This design was run with modified .lib files in place of the original ASAP7 PDK's. Gate delays, capacitances and power were changed (see the excerpt below), so these are not the results of the original ASAP7. The PDK's .lef, .gds and wire RC files are unchanged.

<file path="src/rtl/demux_pkg.sv">
// Shared constants and types for the 1-to-8 demultiplexer tree.
// Output indices map a select value directly to its output port (0 -> A .. 7 -> H).
package demux_pkg;
   localparam int NUM_OUT = 8;
   localparam int SEL_W   = 3;

   typedef logic [SEL_W-1:0] sel_t;

   localparam int OUT_A = 0;
   localparam int OUT_B = 1;
   localparam int OUT_C = 2;
   localparam int OUT_D = 3;
   localparam int OUT_E = 4;
   localparam int OUT_F = 5;
   localparam int OUT_G = 6;
   localparam int OUT_H = 7;
endpackage

</file>
<file path="src/rtl/demux_1x2.sv">
// Combinational 1-to-2 demultiplexer leaf: S=0 routes I to A, S=1 routes I to B.
// The unselected side is driven to zero.
module demux_1x2
   import demux_pkg::*;
#(
   parameter int WIDTH = 1
) (
   input  logic [WIDTH-1:0] I,
   input  logic             S,
   output logic [WIDTH-1:0] A,
   output logic [WIDTH-1:0] B
);
   assign A = S ? '0 : I;
   assign B = S ? I  : '0;
endmodule

</file>
<file path="src/rtl/demux_1x8.sv">
// 1-to-8 demultiplexer built as a three-level tree of 1-to-2 stages, with an
// optional synchronous-reset output register selected by REG_OUT.
module demux_1x8
   import demux_pkg::*;
#(
   parameter int WIDTH   = 1,
   parameter bit REG_OUT = 1'b1
) (
   input  logic             clk,
   input  logic             rst,
   input  logic             en,
   input  logic [WIDTH-1:0] I,
   input  sel_t             S,
   output logic [WIDTH-1:0] A,
   output logic [WIDTH-1:0] B,
   output logic [WIDTH-1:0] C,
   output logic [WIDTH-1:0] D,
   output logic [WIDTH-1:0] E,
   output logic [WIDTH-1:0] F,
   output logic [WIDTH-1:0] G,
   output logic [WIDTH-1:0] H
);
   logic [WIDTH-1:0] root;
   logic [WIDTH-1:0] lvl1 [2];
   logic [WIDTH-1:0] lvl2 [4];
   logic [WIDTH-1:0] leaf [NUM_OUT];
   logic [WIDTH-1:0] q    [NUM_OUT];

   // Gating at the root means a disabled demux pushes zeros down every branch.
   assign root = en ? I : '0;

   demux_1x2 #(.WIDTH(WIDTH)) u_lvl1 (
      .I(root), .S(S[2]), .A(lvl1[0]), .B(lvl1[1])
   );

   for (genvar g = 0; g < 2; g++) begin : g_lvl2
      demux_1x2 #(.WIDTH(WIDTH)) u_dmx (
         .I(lvl1[g]), .S(S[1]), .A(lvl2[2*g]), .B(lvl2[2*g+1])
      );
   end

   for (genvar g = 0; g < 4; g++) begin : g_lvl3
      demux_1x2 #(.WIDTH(WIDTH)) u_dmx (
         .I(lvl2[g]), .S(S[0]), .A(leaf[2*g]), .B(leaf[2*g+1])
      );
   end

   if (REG_OUT) begin : g_reg
      always_ff @(posedge clk) begin
         for (int k = 0; k < NUM_OUT; k++) begin
            if (rst) q[k] <= '0;
            else     q[k] <= leaf[k];
         end
      end
   end else begin : g_comb
      // clk and rst have no role in the combinational variant.
      logic unused_clk_rst;
      assign unused_clk_rst = clk ^ rst;
      for (genvar k = 0; k < NUM_OUT; k++) begin : g_pass
         assign q[k] = leaf[k];
      end
   end

   assign A = q[OUT_A];
   assign B = q[OUT_B];
   assign C = q[OUT_C];
   assign D = q[OUT_D];
   assign E = q[OUT_E];
   assign F = q[OUT_F];
   assign G = q[OUT_G];
   assign H = q[OUT_H];
endmodule

</file>
<file path="config.mk">
export PLATFORM = asap7
export DESIGN_NAME = demux_1x8
export DESIGN_NICKNAME = d
export VERILOG_FILES = /design/src/rtl/demux_pkg.sv /design/src/rtl/demux_1x2.sv /design/src/rtl/demux_1x8.sv
export SDC_FILE = /design/constraint.sdc
export NUM_CORES = 1
export LEC_CHECK = 0
export ABC_AREA = 1
export BUFFER_PORTS_ARGS = -buffer_cell BUFx2_ASAP7_75t_R
export CAP_MARGIN = 10
export CORE_AREA = 1 1 5.1 5.3
export CORNER = WC
export CTS_BUF_LIST = BUFx8_ASAP7_75t_R
export CTS_CLUSTER_DIAMETER = 40
export CTS_CLUSTER_SIZE = 16
export DETAILED_ROUTE_END_ITERATION = 8
export DIE_AREA = 0 0 6.1 6.3
export GPL_TIMING_DRIVEN = 0
export SLEW_MARGIN = 20
export SYNTH_ARGS = -nofsm -noshare
export SYNTH_HDL_FRONTEND = slang
export SYNTH_SLANG_ARGS = --single-unit
export WC_NLDM_LIB_FILES = /design/modified/asap7sc7p5t_AO_RVT_SS_nldm_211120.lib /design/modified/asap7sc7p5t_INVBUF_RVT_SS_nldm_220122.lib /design/modified/asap7sc7p5t_OA_RVT_SS_nldm_211120.lib /design/modified/asap7sc7p5t_SIMPLE_RVT_SS_nldm_211120.lib /design/modified/asap7sc7p5t_SEQ_RVT_SS_nldm_220123.lib
</file>
<file path="constraint.sdc">
# times in ps, capacitances in fF
create_clock -name clk -period 100 [get_ports clk]
set_clock_uncertainty 20 [all_clocks]
set_input_delay 20 -clock clk [delete_from_list [all_inputs] [get_ports clk]]
set_output_delay 20 -clock clk [all_outputs]
set_load 2 [all_outputs]
</file>
<file path="asap7_excerpts/config.mk">
# From asap7/config.mk (excerpt)
# A value set with ?= is a default, which the design's own settings replace.
export DONT_USE_CELLS          = *x1p*_ASAP7* *xp*_ASAP7*
export DONT_USE_CELLS          += SDF* ICG*
export PLACE_DENSITY ?= 0.60
export MIN_ROUTING_LAYER       ?= M2
export MIN_CLK_ROUTING_LAYER   ?= M4
export MAX_ROUTING_LAYER       ?= M7
</file>
<file path="asap7_excerpts/tech.lef">
# From asap7/lef/asap7_tech_1x_201209.lef (excerpt)
LAYER M1
  TYPE ROUTING ;
  DIRECTION VERTICAL ;
  PITCH 0.036 ;
  WIDTH 0.018 ;
END M1
LAYER M2
  TYPE ROUTING ;
  DIRECTION HORIZONTAL ;
  WIDTH 0.018 ;
  PITCH 0.045 0.036 ;
END M2
LAYER M3
  TYPE ROUTING ;
  DIRECTION VERTICAL ;
  PITCH 0.036 ;
  WIDTH 0.018 ;
END M3
LAYER M4
  TYPE ROUTING ;
  DIRECTION HORIZONTAL ;
  PITCH 0.048 ;
  WIDTH 0.024 ;
END M4
LAYER M5
  TYPE ROUTING ;
  DIRECTION VERTICAL ;
  PITCH 0.048 ;
  WIDTH 0.024 ;
END M5
LAYER M6
  TYPE ROUTING ;
  DIRECTION HORIZONTAL ;
  PITCH 0.064 ;
  WIDTH 0.032 ;
END M6
LAYER M7
  TYPE ROUTING ;
  DIRECTION VERTICAL ;
  PITCH 0.064 ;
  WIDTH 0.032 ;
  TYPE ROUTING ;
  DIRECTION VERTICAL ;
END M7
# From asap7/lef/asap7sc7p5t_28_R_1x_220121a.lef (excerpt)
SITE asap7sc7p5t
  CLASS CORE ;
  SIZE 0.054 BY 0.270 ;
END asap7sc7p5t
</file>
<file path="asap7_excerpts/setRC.tcl">
# From asap7/setRC.tcl (excerpt)
# kohm/um and fF/um, for estimates until the routed wires are extracted.
set_layer_rc -layer M2 -resistance 4.62311E-02 -capacitance 1.84542E-01
set_layer_rc -layer M3 -resistance 3.63251E-02 -capacitance 1.53955E-01
set_layer_rc -layer M4 -resistance 2.03083E-02 -capacitance 1.89434E-01
set_layer_rc -layer M5 -resistance 1.93005E-02 -capacitance 1.71593E-01
set_layer_rc -layer M6 -resistance 1.18619E-02 -capacitance 1.76146E-01
set_layer_rc -layer M7 -resistance 1.25311E-02 -capacitance 1.47030E-01
set_wire_rc -signal -resistance 3.23151E-02 -capacitance 1.73323E-01
set_wire_rc -clock -resistance 5.13971E-02 -capacitance 1.44549E-01
</file>
<file path="asap7_excerpts/modified/cells.lib">
/* modified .lib: these are not the original PDK's values */
/* Excerpt of the modified library that the flow read. It holds, for a selection of cell families,
   the type with the most instances after synthesis of run 1. Some cells of the worst setup path
   after layout of run 1 are included. Delay tables are given for some arcs of that path, cut to the
   rows and columns near its slews and loads. The other tables are samples, cut to their first index
   points. Units and nominal conditions, the same in each file, are given once. Everything else is
   left out. */
/* /design/modified/asap7sc7p5t_INVBUF_RVT_SS_nldm_220122.lib (modified) */
library (asap7sc7p5t_INVBUF_RVT_SS_nldm_211120) {
  delay_model : table_lookup;
  capacitive_load_unit (1,ff);
  leakage_power_unit : "1pW";
  time_unit : "1ps";
  voltage_unit : "1V";
  nom_voltage : 0.63;
  lu_table_template (delay_template_7x7_x1) {
    variable_1 : input_net_transition;
    variable_2 : total_output_net_capacitance;
  }
  power_lut_template (power_template_7x7_x1) {
    variable_1 : input_transition_time;
    variable_2 : total_output_net_capacitance;
  }
  cell (BUFx3_ASAP7_75t_R) {
    area : 0.08748;
    pin (Y) {
      direction : output;
      function : "A";
      timing () {
        related_pin : "A";
        timing_sense : positive_unate;
        timing_type : combinational;
        cell_rise (delay_template_7x7_x1) {
          index_1 ("5, 10, 20");
          index_2 ("1.44, 2.88");
          values ( \
            "18.1543, 21.3253", \
            "19.6432, 22.8007", \
            "22.8002, 25.9368" \
          );
        }
      }
    }
    pin (A) {
      direction : input;
      capacitance : 0.575953;
    }
  }
  cell (BUFx6f_ASAP7_75t_R) {
    area : 0.1458;
    leakage_power () {
      value : 9561.53;
    }
    pin (Y) {
      direction : output;
      function : "A";
      internal_power () {
        related_pin : "A";
        rise_power (power_template_7x7_x1) {
          index_1 ("5, 10");
          index_2 ("2.88, 5.76, 11.52");
          values ( \
            "0.287187, 0.299409, 0.310835", \
            "0.283824, 0.295799, 0.307372" \
          );
        }
      }
    }
    pin (A) {
      direction : input;
      capacitance : 1.09686;
    }
  }
  cell (INVx1_ASAP7_75t_R) {
    area : 0.04374;
    leakage_power () {
      value : 756.659;
    }
    pin (Y) {
      direction : output;
      function : "!A";
      timing () {
        related_pin : "A";
        timing_sense : negative_unate;
        timing_type : combinational;
        cell_rise (delay_template_7x7_x1) {
          index_1 ("5, 10, 20, 40");
          index_2 ("0.72, 1.44");
          values ( \
            "8.44563, 12.4298", \
            "9.94968, 13.9613", \
            "12.9285, 17.0245", \
            "17.1425, 22.8023" \
          );
        }
      }
    }
    pin (A) {
      direction : input;
      capacitance : 0.405136;
    }
  }
}
/* /design/modified/asap7sc7p5t_SIMPLE_RVT_SS_nldm_211120.lib (modified) */
library (asap7sc7p5t_SIMPLE_RVT_SS_nldm_211120) {
  lu_table_template (delay_template_7x7_x1) {
    variable_1 : input_net_transition;
    variable_2 : total_output_net_capacitance;
  }
  power_lut_template (power_template_7x7_x1) {
    variable_1 : input_transition_time;
    variable_2 : total_output_net_capacitance;
  }
  cell (AND3x1_ASAP7_75t_R) {
    area : 0.08748;
    leakage_power () {
      value : 1643.5;
    }
    pin (Y) {
      direction : output;
      function : "(A * B * C)";
      timing () {
        related_pin : "A";
        timing_sense : positive_unate;
        timing_type : combinational;
        cell_rise (delay_template_7x7_x1) {
          index_1 ("5, 10, 20");
          index_2 ("0.72, 1.44");
          values ( \
            "16.1815, 19.1252", \
            "16.7923, 19.7186", \
            "18.1924, 21.1273" \
          );
        }
      }
      internal_power () {
        related_pin : "C";
        rise_power (power_template_7x7_x1) {
          index_1 ("5, 10");
          index_2 ("0.72, 1.44");
          values ( \
            "0.0815787, 0.0846102", \
            "0.0796318, 0.082596" \
          );
        }
      }
    }
    pin (A) {
      direction : input;
      capacitance : 0.378581;
    }
    pin (B) {
      direction : input;
      capacitance : 0.352682;
    }
    pin (C) {
      direction : input;
      capacitance : 0.352137;
    }
  }
  cell (NAND2x1_ASAP7_75t_R) {
    area : 0.08748;
    leakage_power () {
      value : 1070.89;
    }
    pin (Y) {
      direction : output;
      function : "(!A) + (!B)";
      timing () {
        related_pin : "A";
        timing_sense : negative_unate;
        timing_type : combinational;
        cell_rise (delay_template_7x7_x1) {
          index_1 ("5, 10");
          index_2 ("0.72, 1.44");
          values ( \
            "10.8693, 14.3158", \
            "12.0632, 15.5393" \
          );
        }
      }
    }
    pin (A) {
      direction : input;
      capacitance : 0.647429;
    }
    pin (B) {
      direction : input;
      capacitance : 0.647111;
    }
  }
  cell (NOR2x1_ASAP7_75t_R) {
    area : 0.08748;
    leakage_power () {
      value : 1825.92;
    }
    pin (Y) {
      direction : output;
      function : "(!A * !B)";
      timing () {
        related_pin : "A";
        timing_sense : negative_unate;
        timing_type : combinational;
        cell_rise (delay_template_7x7_x1) {
          index_1 ("5, 10");
          index_2 ("0.72, 1.44, 2.88");
          values ( \
            "8.92461, 11.9007, 17.7878", \
            "9.96915, 12.9673, 18.8787" \
          );
        }
      }
    }
    pin (A) {
      direction : input;
      capacitance : 0.855587;
    }
    pin (B) {
      direction : input;
      capacitance : 0.869645;
    }
  }
}
/* /design/modified/asap7sc7p5t_SEQ_RVT_SS_nldm_220123.lib (modified) */
library (asap7sc7p5t_SEQ_RVT_SS_nldm_220123) {
  lu_table_template (delay_template_7x7) {
    variable_1 : input_net_transition;
    variable_2 : total_output_net_capacitance;
  }
  power_lut_template (passive_power_template_7x1) {
    variable_1 : input_transition_time;
  }
  cell (DFFHQNx1_ASAP7_75t_R) {
    area : 0.2916;
    leakage_power () {
      value : 4690.88;
    }
    pin (QN) {
      direction : output;
      function : "IQN";
      timing () {
        related_pin : "CLK";
        timing_sense : non_unate;
        timing_type : rising_edge;
        cell_fall (delay_template_7x7) {
          index_1 ("10, 20");
          index_2 ("0.72, 1.44");
          values ( \
            "40.331, 45.0643", \
            "42.3937, 47.127" \
          );
        }
      }
    }
    pin (CLK) {
      direction : input;
      capacitance : 0.35731;
      internal_power () {
        when : "(!D * !QN)";
        fall_power (passive_power_template_7x1) {
          index_1 ("5, 10, 20");
          values ( \
            "0.279807, 0.278503, 0.275963" \
          );
        }
      }
    }
    pin (D) {
      direction : input;
      capacitance : 0.419781;
    }
    ff (IQN,IQNN) {
      clocked_on : "CLK";
      next_state : "!D";
    }
  }
}
</file>
The following results are with the modified .lib, not the original.
== Cells and area after synthesis of run 1, for the excerpt's cell types ==
{| class="wikitable"
|+ Cells by type
! cell !! number !! area of all instances (um2)
|-
| AND3x1 || 9 || 0.787
|-
| INVx1 || 9 || 0.394
|-
| DFFHQNx1 || 8 || 2.333
|-
| BUFx6f || 8 || 1.166
|-
| NOR2x1 || 3 || 0.262
|-
| NAND2x1 || 1 || 0.087
|-
| types not in the excerpt (1) || 1 || 0.058
|-
| total || 39 || 5.088
|}

== Cell delays on the worst setup path of the routed design of run 1 ==
Loads are pin plus wire capacitance. Wire resistance can move a delay away from a plain table lookup.

* Kind: reg2out
* Clock arrival at the launching flip-flop: 47.8 ps

{| class="wikitable"
|+ Arc by arc
! cell !! timing arc !! edge in and out !! input wire delay (ps) !! input transition (ps) !! load capacitance (fF) !! cell delay (ps)
|-
| DFFHQNx1 || CLK -> QN || rise -> fall || 0.0 || 11.8 || 0.43 || 38.8
|-
| INVx1 || A -> Y || fall -> rise || 0.0 || 15.0 || 0.63 || 10.9
|-
| BUFx3 || A -> Y || rise -> rise || 0.0 || 12.1 || 2.12 || 21.7
|}

* Arrival: 119.6 ps
* Required time: 60.0 ps
* Setup slack: -59.6 ps

The following results are with the modified .lib, not the original.
==> results.cfg, run 1 <==
[status]
outcome = complete, but fails checks
violations = hold timing, setup timing

[synthesis]
async_reset_ff_frac = 0
yosysTopAreaCell = DFFHQNx1
yosysSeqAreaShare = 0.4585
synth_top_area_frac = 0.4585
ys_top_cells_by_area = DFFHQNx1, BUFx6f, AND3x1
synth_fp_nets = 46
ys_ff_latch = 8
syn_avg_cell_area_um2 = 0.1305
synth-warning-count = 1
postSynthCellCount = 39
yosys-top-cells-count = AND3x1, INVx1, BUFx6f, DFFHQNx1, NOR2x1
synth.distinct_cells = 7
synth_top_flop_cell = DFFHQNx1
syn_area_um2 = 5.088

[timing]
holdWs_ps = -1.123
fin_crit_ps = 159.6
timing.fmax_mhz = 6267
slew_headroom = 0.9271
layout_setup_ws_ps = -59.55
hold_viol = 4
finalSetupViolations = 8
period_share = 1.596
tightest_slew_ps = 23.34
rsz0062_at_grt = yes
report.final.slew_viol_count = 0

[critical_path]
worstSetupStartpointType = flop
arrival_ps = 120
critical_path_class = flop to primary output
worstPathMaxFanout = 1
crit_path_start = q[1][2]
critPathCaptureType = primary output
worstPathRequired_ps = 60

[layout]
final_cells = 87
drive_gt1_frac = 0.5789
reg_top3 = q (8)
area_growth_pct = 60.47
layout.nets = 66
largest_reg_flops = 8
nFillCells = 90
diodes = 0
top_register = q

[routing]
drt_iter0_drc = 0
viasPerCell = 3.747
ant_nets = 0
vias = 326
wl_per_cell_um = 0.6897
drcViolationCount = 0
m2Wirelength_um = 18
wl_um = 60
wl_m4_um = 10
dr_wl_m3_um = 24
first_pass_iters = 1

[die]
die_y_um = 6.300
initial_core_util = 0.3102
fp.dieArea_um2 = 38.43
io_pins = 15
rows = 15
die_w_um = 6.100
core_area_um2 = 16.40

[power]
power_density_nw_per_um2 = 17060
peakVddDrop_mv = 4.930
power_uw = 139.3
p_leak_nw = 242.7

[grt]
grt_pass1_vias = 332
grt_pass1_wl_um = 115
grt_max_degree = 5
track_usage = 0.02617
grt_overflow = 0

[clocking]
cts_buffer_depth = 2
cts_tree = built
cts_setup_buffers = 0
clkSlewWorstSetupHoldPaths_ps = 12
ctsHtreeMaxLevel = 1
root_buffer = BUFx8
clock_sinks = 8
numCtsBuffers = 3

[job]
drv_cap = 0

[min_path]
hold_class = primary input to flop
hp-start = S[2]

[placed_design]
place_congestion = 0.4679
port_buffers = 14
hpwlAfterDp_um = 53.40
dpl.cell_count = 83
==> kinds of logic (layout without fill, tap and decap cells) <==
group | after synthesis | in the layout | synth area share
buf+inv | 18 | 36 | 0.3181
flops | 8 | 8 | 0.4585
simple gates | 13 | 13 | 0.2235
==> report_power, final <==
| part | internal, mW | switching (mW) |
|---|---|---|
| sequential | 0.0475 | 0.000187 |
| combinational | 0.00613 | 0.00571 |
| clock | 0.0578 | 0.0217 |
==> timing repair <==
action                                  in CTS  in global routing
endpoints found under the setup margin       8                  8
hold buffers                                 1                  0
hold endpoints to repair                     6                  0
resized for setup                            8                  8
==> routing by layer <==
layer  track usage  share of wire  up-vias
M5         0.03917           0.12        0
M7               0              0        -
M4         0.01950           0.17        9
M1               -              -      145
M3         0.03906           0.40       28
M6               0              0        0
M2         0.03590           0.30      144
==> placed cells by master (no fill, tap or decap), drive strengths merged <==
| master | count |
|---|---|
| AND3 | 9 |
| BUF | 26 |
| DFFHQN | 8 |
| INV | 10 |
| NAND2 | 1 |
| NOR2 | 3 |
==> critical path: stages, from the launching register on <==
cell and delay (ps):
DFFHQNx1 39, INVx1 11, BUFx3 22
==> stage by stage <==
step	util	cell area (µm²)	setup slack, ps	setup TNS [ps]
global placement	0.4364	7.159	-36.50	-371.4
CTS	0.4800	7.873	-60.65	-480.8
floorplan	-	5.263	-9.532	-69.32
detailed placement	0.4364	7.159	-36.90	-378.6
global route	0.4978	8.165	-63.24	-498.5
finish	0.4978	8.165	-59.55	-470.2
==> worst paths after layout <==
kind	depth (start not counted)	slack (ps)	end
setup / recovery	2	-60	G
hold / removal	4	-1	q[0][1]
==> layout make-up <==
class / instances / area (µm²) / area share
inverter: 10 / 0.5103 / 0.06250
clock buffer: 3 / 0.5249 / 0.06429
multi-input combinational: 13 / 1.312 / 0.1607
timing repair buffer: 15 / 1.443 / 0.1768
sequential: 8 / 2.333 / 0.2857
buffer: 8 / 1.166 / 0.1429
tap: 30 / 0.8748 / 0.1071
Note: power is estimated with default switching activity, not from simulation.
==> run 2, diff against run 1 <==
--- a/config.mk
+++ b/config.mk
@@ -6,15 +6,15 @@
 export NUM_CORES = 1
 export LEC_CHECK = 0
 export ABC_AREA = 1
-export BUFFER_PORTS_ARGS = -buffer_cell BUFx2_ASAP7_75t_R
 export CAP_MARGIN = 10
 export CORE_AREA = 1 1 5.1 5.3
 export CORNER = WC
 export CTS_BUF_LIST = BUFx8_ASAP7_75t_R
-export CTS_CLUSTER_DIAMETER = 40
+export CTS_CLUSTER_DIAMETER = 15
 export CTS_CLUSTER_SIZE = 16
 export DETAILED_ROUTE_END_ITERATION = 8
 export DIE_AREA = 0 0 6.1 6.3
+export DONT_BUFFER_PORTS = 1
 export GPL_TIMING_DRIVEN = 0
 export SLEW_MARGIN = 20
 export SYNTH_ARGS = -nofsm -noshare
The following results are with the modified .lib, not the original.
==> results.cfg, run 2 (synthesized netlist as in run 1, its figures left out) <==
[routing]
wl_m4_um = 13
viasPerCell = 3.333
wl_um = 56
vias = 260
m2Wirelength_um = 15
drcViolationCount = 0
dr_wl_m3_um = 20
drt_iter0_drc = 6
wl_per_cell_um = 0.7179
first_pass_iters = 2
ant_nets = 0

[timing]
report.final.slew_viol_count = 0
tightest_slew_ps = 23.80
hold_viol = 6
holdWs_ps = -12.55
finalSetupViolations = 8
rsz0062_at_grt = yes
slew_headroom = 0.9256
layout_setup_ws_ps = -43.21
period_share = 1.432
fin_tns_setup_ps = -341.4
timing.fmax_mhz = 6983
fin_crit_ps = 143.2

[layout]
final_cells = 78
final_cell_mix = INVx2, AND3x1, BUFx6f, DFFHQNx1, BUFx2
reg_top3 = q (8)
area_growth_pct = 42.13
final_area_um2 = 7.232
multi_input_area_um2 = 1.312
fin_util = 0.4409
diodes = 0
seqCellArea_um2 = 2.333
drive_gt1_frac = 0.5833
nFillCells = 79
top_register = q
layout.nets = 57
final_common_cell = INVx2
largest_reg_flops = 8

[critical_path]
worstPathMaxFanout = 1
cp_num_buf_inv = 1
critical_path_class = flop to primary output
worstPathRequired_ps = 60
worstSetupStartpointType = flop
worstPathCellList = INVx2
arrival_ps = 103
slowest_delay_ps = 42
worst_path_max_delay_cell = DFFHQNx1
critPathCaptureType = primary output
cpLargestDelayFamily = flip-flops

[grt]
grt_max_degree = 6
track_usage = 0.02366
grt_pass1_wl_um = 101
grt_pass1_vias = 288
grt_overflow = 0

[clocking]
clkSlewWorstSetupHoldPaths_ps = 12
numCtsBuffers = 3
cts_setup_buffers = 0
hold_buffers = 6
clock_sinks = 8
root_buffer = BUFx8
cts_buffer_depth = 2
ctsHtreeMaxLevel = 1
cts_tree = built

[die]
rows = 15
die_w_um = 6.100
core_area_um2 = 16.40
fp.dieArea_um2 = 38.43
die_y_um = 6.300
io_pins = 15
initial_core_util = 0.3102

[placed_design]
dpl.cell_count = 69
place_congestion = 0.4828
port_buffers = 0
place_area_um2 = 6.138

[power]
p_leak_nw = 184.4
power_density_nw_per_um2 = 18840
peakVddDrop_mv = 5.149

[job]
drv_cap = 0

[status]
violations = hold timing, setup timing
outcome = complete, but fails checks

[min_path]
hold_class = primary input to flop
## run 2: changes by cell type in the layout (fill, tap and decap cells not counted)
cell and delta:
INVx1 -4, BUFx6f -4, INVx2 +4, BUFx3 -3, BUFx2 -2
## run 2: routing by layer
metal / share of wire / track usage
M2: 0.27 / 0.02971
M3: 0.36 / 0.03255
M4: 0.23 / 0.02523
M5: 0.11 / 0.03482
M6: 0 / 0
M7: 0 / 0
## run 2: worst paths after layout
kind,cells after the start,endpoint,startpoint
worst max-delay path,1,G,q[1][2]
worst min-delay path,4,q[0][0],I
## run 2: through the flow
stage | power (mW) | setup WS [ps]
2_1_floorplan | 0.05474 | -9.532
3_3_place_gp | 0.05514 | -12.10
3_5_place_dp | 0.05516 | -12.10
4_1_cts | 0.1377 | -44.27
5_1_grt | 0.1421 | -46.54
6_report | 0.1363 | -43.21
## run 2: timing repair
item	in CTS	in global routing
setup endpoints to repair	8	9
resized for setup	8	1
pin swaps	0	1
hold endpoints to repair	8	6
## run 2: area by class of cell
cell class | instances | share of cell area
sequential | 8 | 0.3226
multi-input combinational | 13 | 0.1815
buffer | 8 | 0.1613
tap | 30 | 0.1210
inverter | 10 | 0.07863
clock buffer | 3 | 0.07258
timing repair buffer | 6 | 0.06250
## run 2: power by group
part           switching (mW)  leakage, nW  internal, mW
sequential           0.000242         30.1        0.0475
combinational         0.00452          138       0.00468
clock                  0.0213         16.7        0.0578
total                  0.0260          184         0.110
==> run 3, diff against run 2 <==
--- a/config.mk
+++ b/config.mk
@@ -16,6 +16,7 @@
 export DIE_AREA = 0 0 6.1 6.3
 export DONT_BUFFER_PORTS = 1
 export GPL_TIMING_DRIVEN = 0
+export RECOVER_POWER = 50
 export SLEW_MARGIN = 20
 export SYNTH_ARGS = -nofsm -noshare
 export SYNTH_HDL_FRONTEND = slang
The following results are with the modified .lib, not the original.
==> results.cfg, run 3 (synthesized netlist as in run 1, its figures left out) <==
[routing]
vias = 262
m2Wirelength_um = 15
wl_um = 57
dr_wl_m3_um = 21
wl_per_cell_um = 0.7308
viasPerCell = 3.359
drt_iter0_drc = 6
wl_m4_um = 13
first_pass_iters = 2
drcViolationCount = 0
ant_nets = 0

[placed_design]
place_congestion = 0.4828
dpl.cell_count = 69
dp_slack_ps = -12.10
place_area_um2 = 6.138
port_buffers = 0

[clocking]
cts_buffer_depth = 2
clkSlewWorstSetupHoldPaths_ps = 12
clock_sinks = 8
hold_buffers = 6
root_buffer = BUFx8
cts_tree = built
numCtsBuffers = 3
cts_setup_buffers = 0
ctsHtreeMaxLevel = 1

[power]
peakVddDrop_mv = 5.151
power_density_nw_per_um2 = 19170
p_leak_nw = 172.0
internal-power_uw = 109.9
comb_power_share = 0.067
power_uw = 136.1
p_sw_uw = 26.02
power_frac_seq = 0.351
power_frac_clock = 0.582
swShare = 0.1912

[critical_path]
worstPathCellList = INVx2
worstSetupStartpointType = flop
worst_path_max_delay_cell = DFFHQNx1
cpLargestDelayFamily = flip-flops
worstPathMaxFanout = 1
worstPathRequired_ps = 60
arrival_ps = 103
critPathCaptureType = primary output
cp_num_buf_inv = 1
critical_path_class = flop to primary output
slowest_delay_ps = 42

[status]
outcome = complete, but fails checks
violations = hold timing, setup timing

[job]
drv_cap = 0

[timing]
fin_crit_ps = 143.2
timing.fmax_mhz = 6983
period_share = 1.432
slew_headroom = 0.9256
layout_setup_ws_ps = -43.21
report.final.slew_viol_count = 0
finalSetupViolations = 8
rsz0062_at_grt = yes
holdWs_ps = -12.28
fin_tns_setup_ps = -341.4
hold_viol = 6
tightest_slew_ps = 23.80

[layout]
reg_top3 = q (8)
final_cells = 78
diodes = 0
top_register = q
drive_gt1_frac = 0.5833
area_growth_pct = 39.55
final_common_cell = INVx2
layout.nets = 57
fin_util = 0.4329
largest_reg_flops = 8
final_cell_mix = INVx2, AND3x1, DFFHQNx1
final_area_um2 = 7.100

[grt]
grt_overflow = 0
grt_max_degree = 6
track_usage = 0.02366
grt_pass1_wl_um = 101
grt_pass1_vias = 288

[die]
die_y_um = 6.300
io_pins = 15
rows = 15
fp.dieArea_um2 = 38.43
core_area_um2 = 16.40
die_w_um = 6.100
initial_core_util = 0.3102

[min_path]
hold_class = primary input to flop
[run 3: cell type report]
cell class	instances	area (µm²)
fillers	85	9.302
clock buffers	3	0.5249
repair buffers	6	0.4520
plain buffers	8	1.035
well taps	30	0.8748
inverters	10	0.5686
flip-flops and latches	8	2.333
multi-input cells	13	1.312
[run 3: path summary, 6_finish.rpt]
kind  cells past startpoint    start  slack, ps  endpoint
max                       1  q[1][2]        -43         G
min                       4        I        -12   q[0][1]
[run 3: power by group through the flow]
stage                     clock network (mW)  registers, mW  logic, mW
after CTS                             0.0806         0.0478    0.00931
after global placement                     0         0.0487    0.00645
after detailed placement                   0         0.0487    0.00647
after global routing                  0.0844         0.0478    0.00970
final                                 0.0792         0.0478    0.00912
after floorplan                            0         0.0487    0.00606
[run 3: repair_timing]
action	CTS	global route
pin swaps	0	1
gates resized for setup	8	1
hold endpoints to repair	8	6
setup endpoints to repair	8	9
cloned	0	0
[run 3: routing by layer]
layer  vias to the layer above  part of all wire  GRT usage
M2                         110              0.26    0.02971
M5                           0              0.11    0.03482
M4                           7              0.23    0.02523
M3                          19              0.37    0.03255
M1                         126                 -          -
M6                           0                 0          0
M7                           -                 0          0
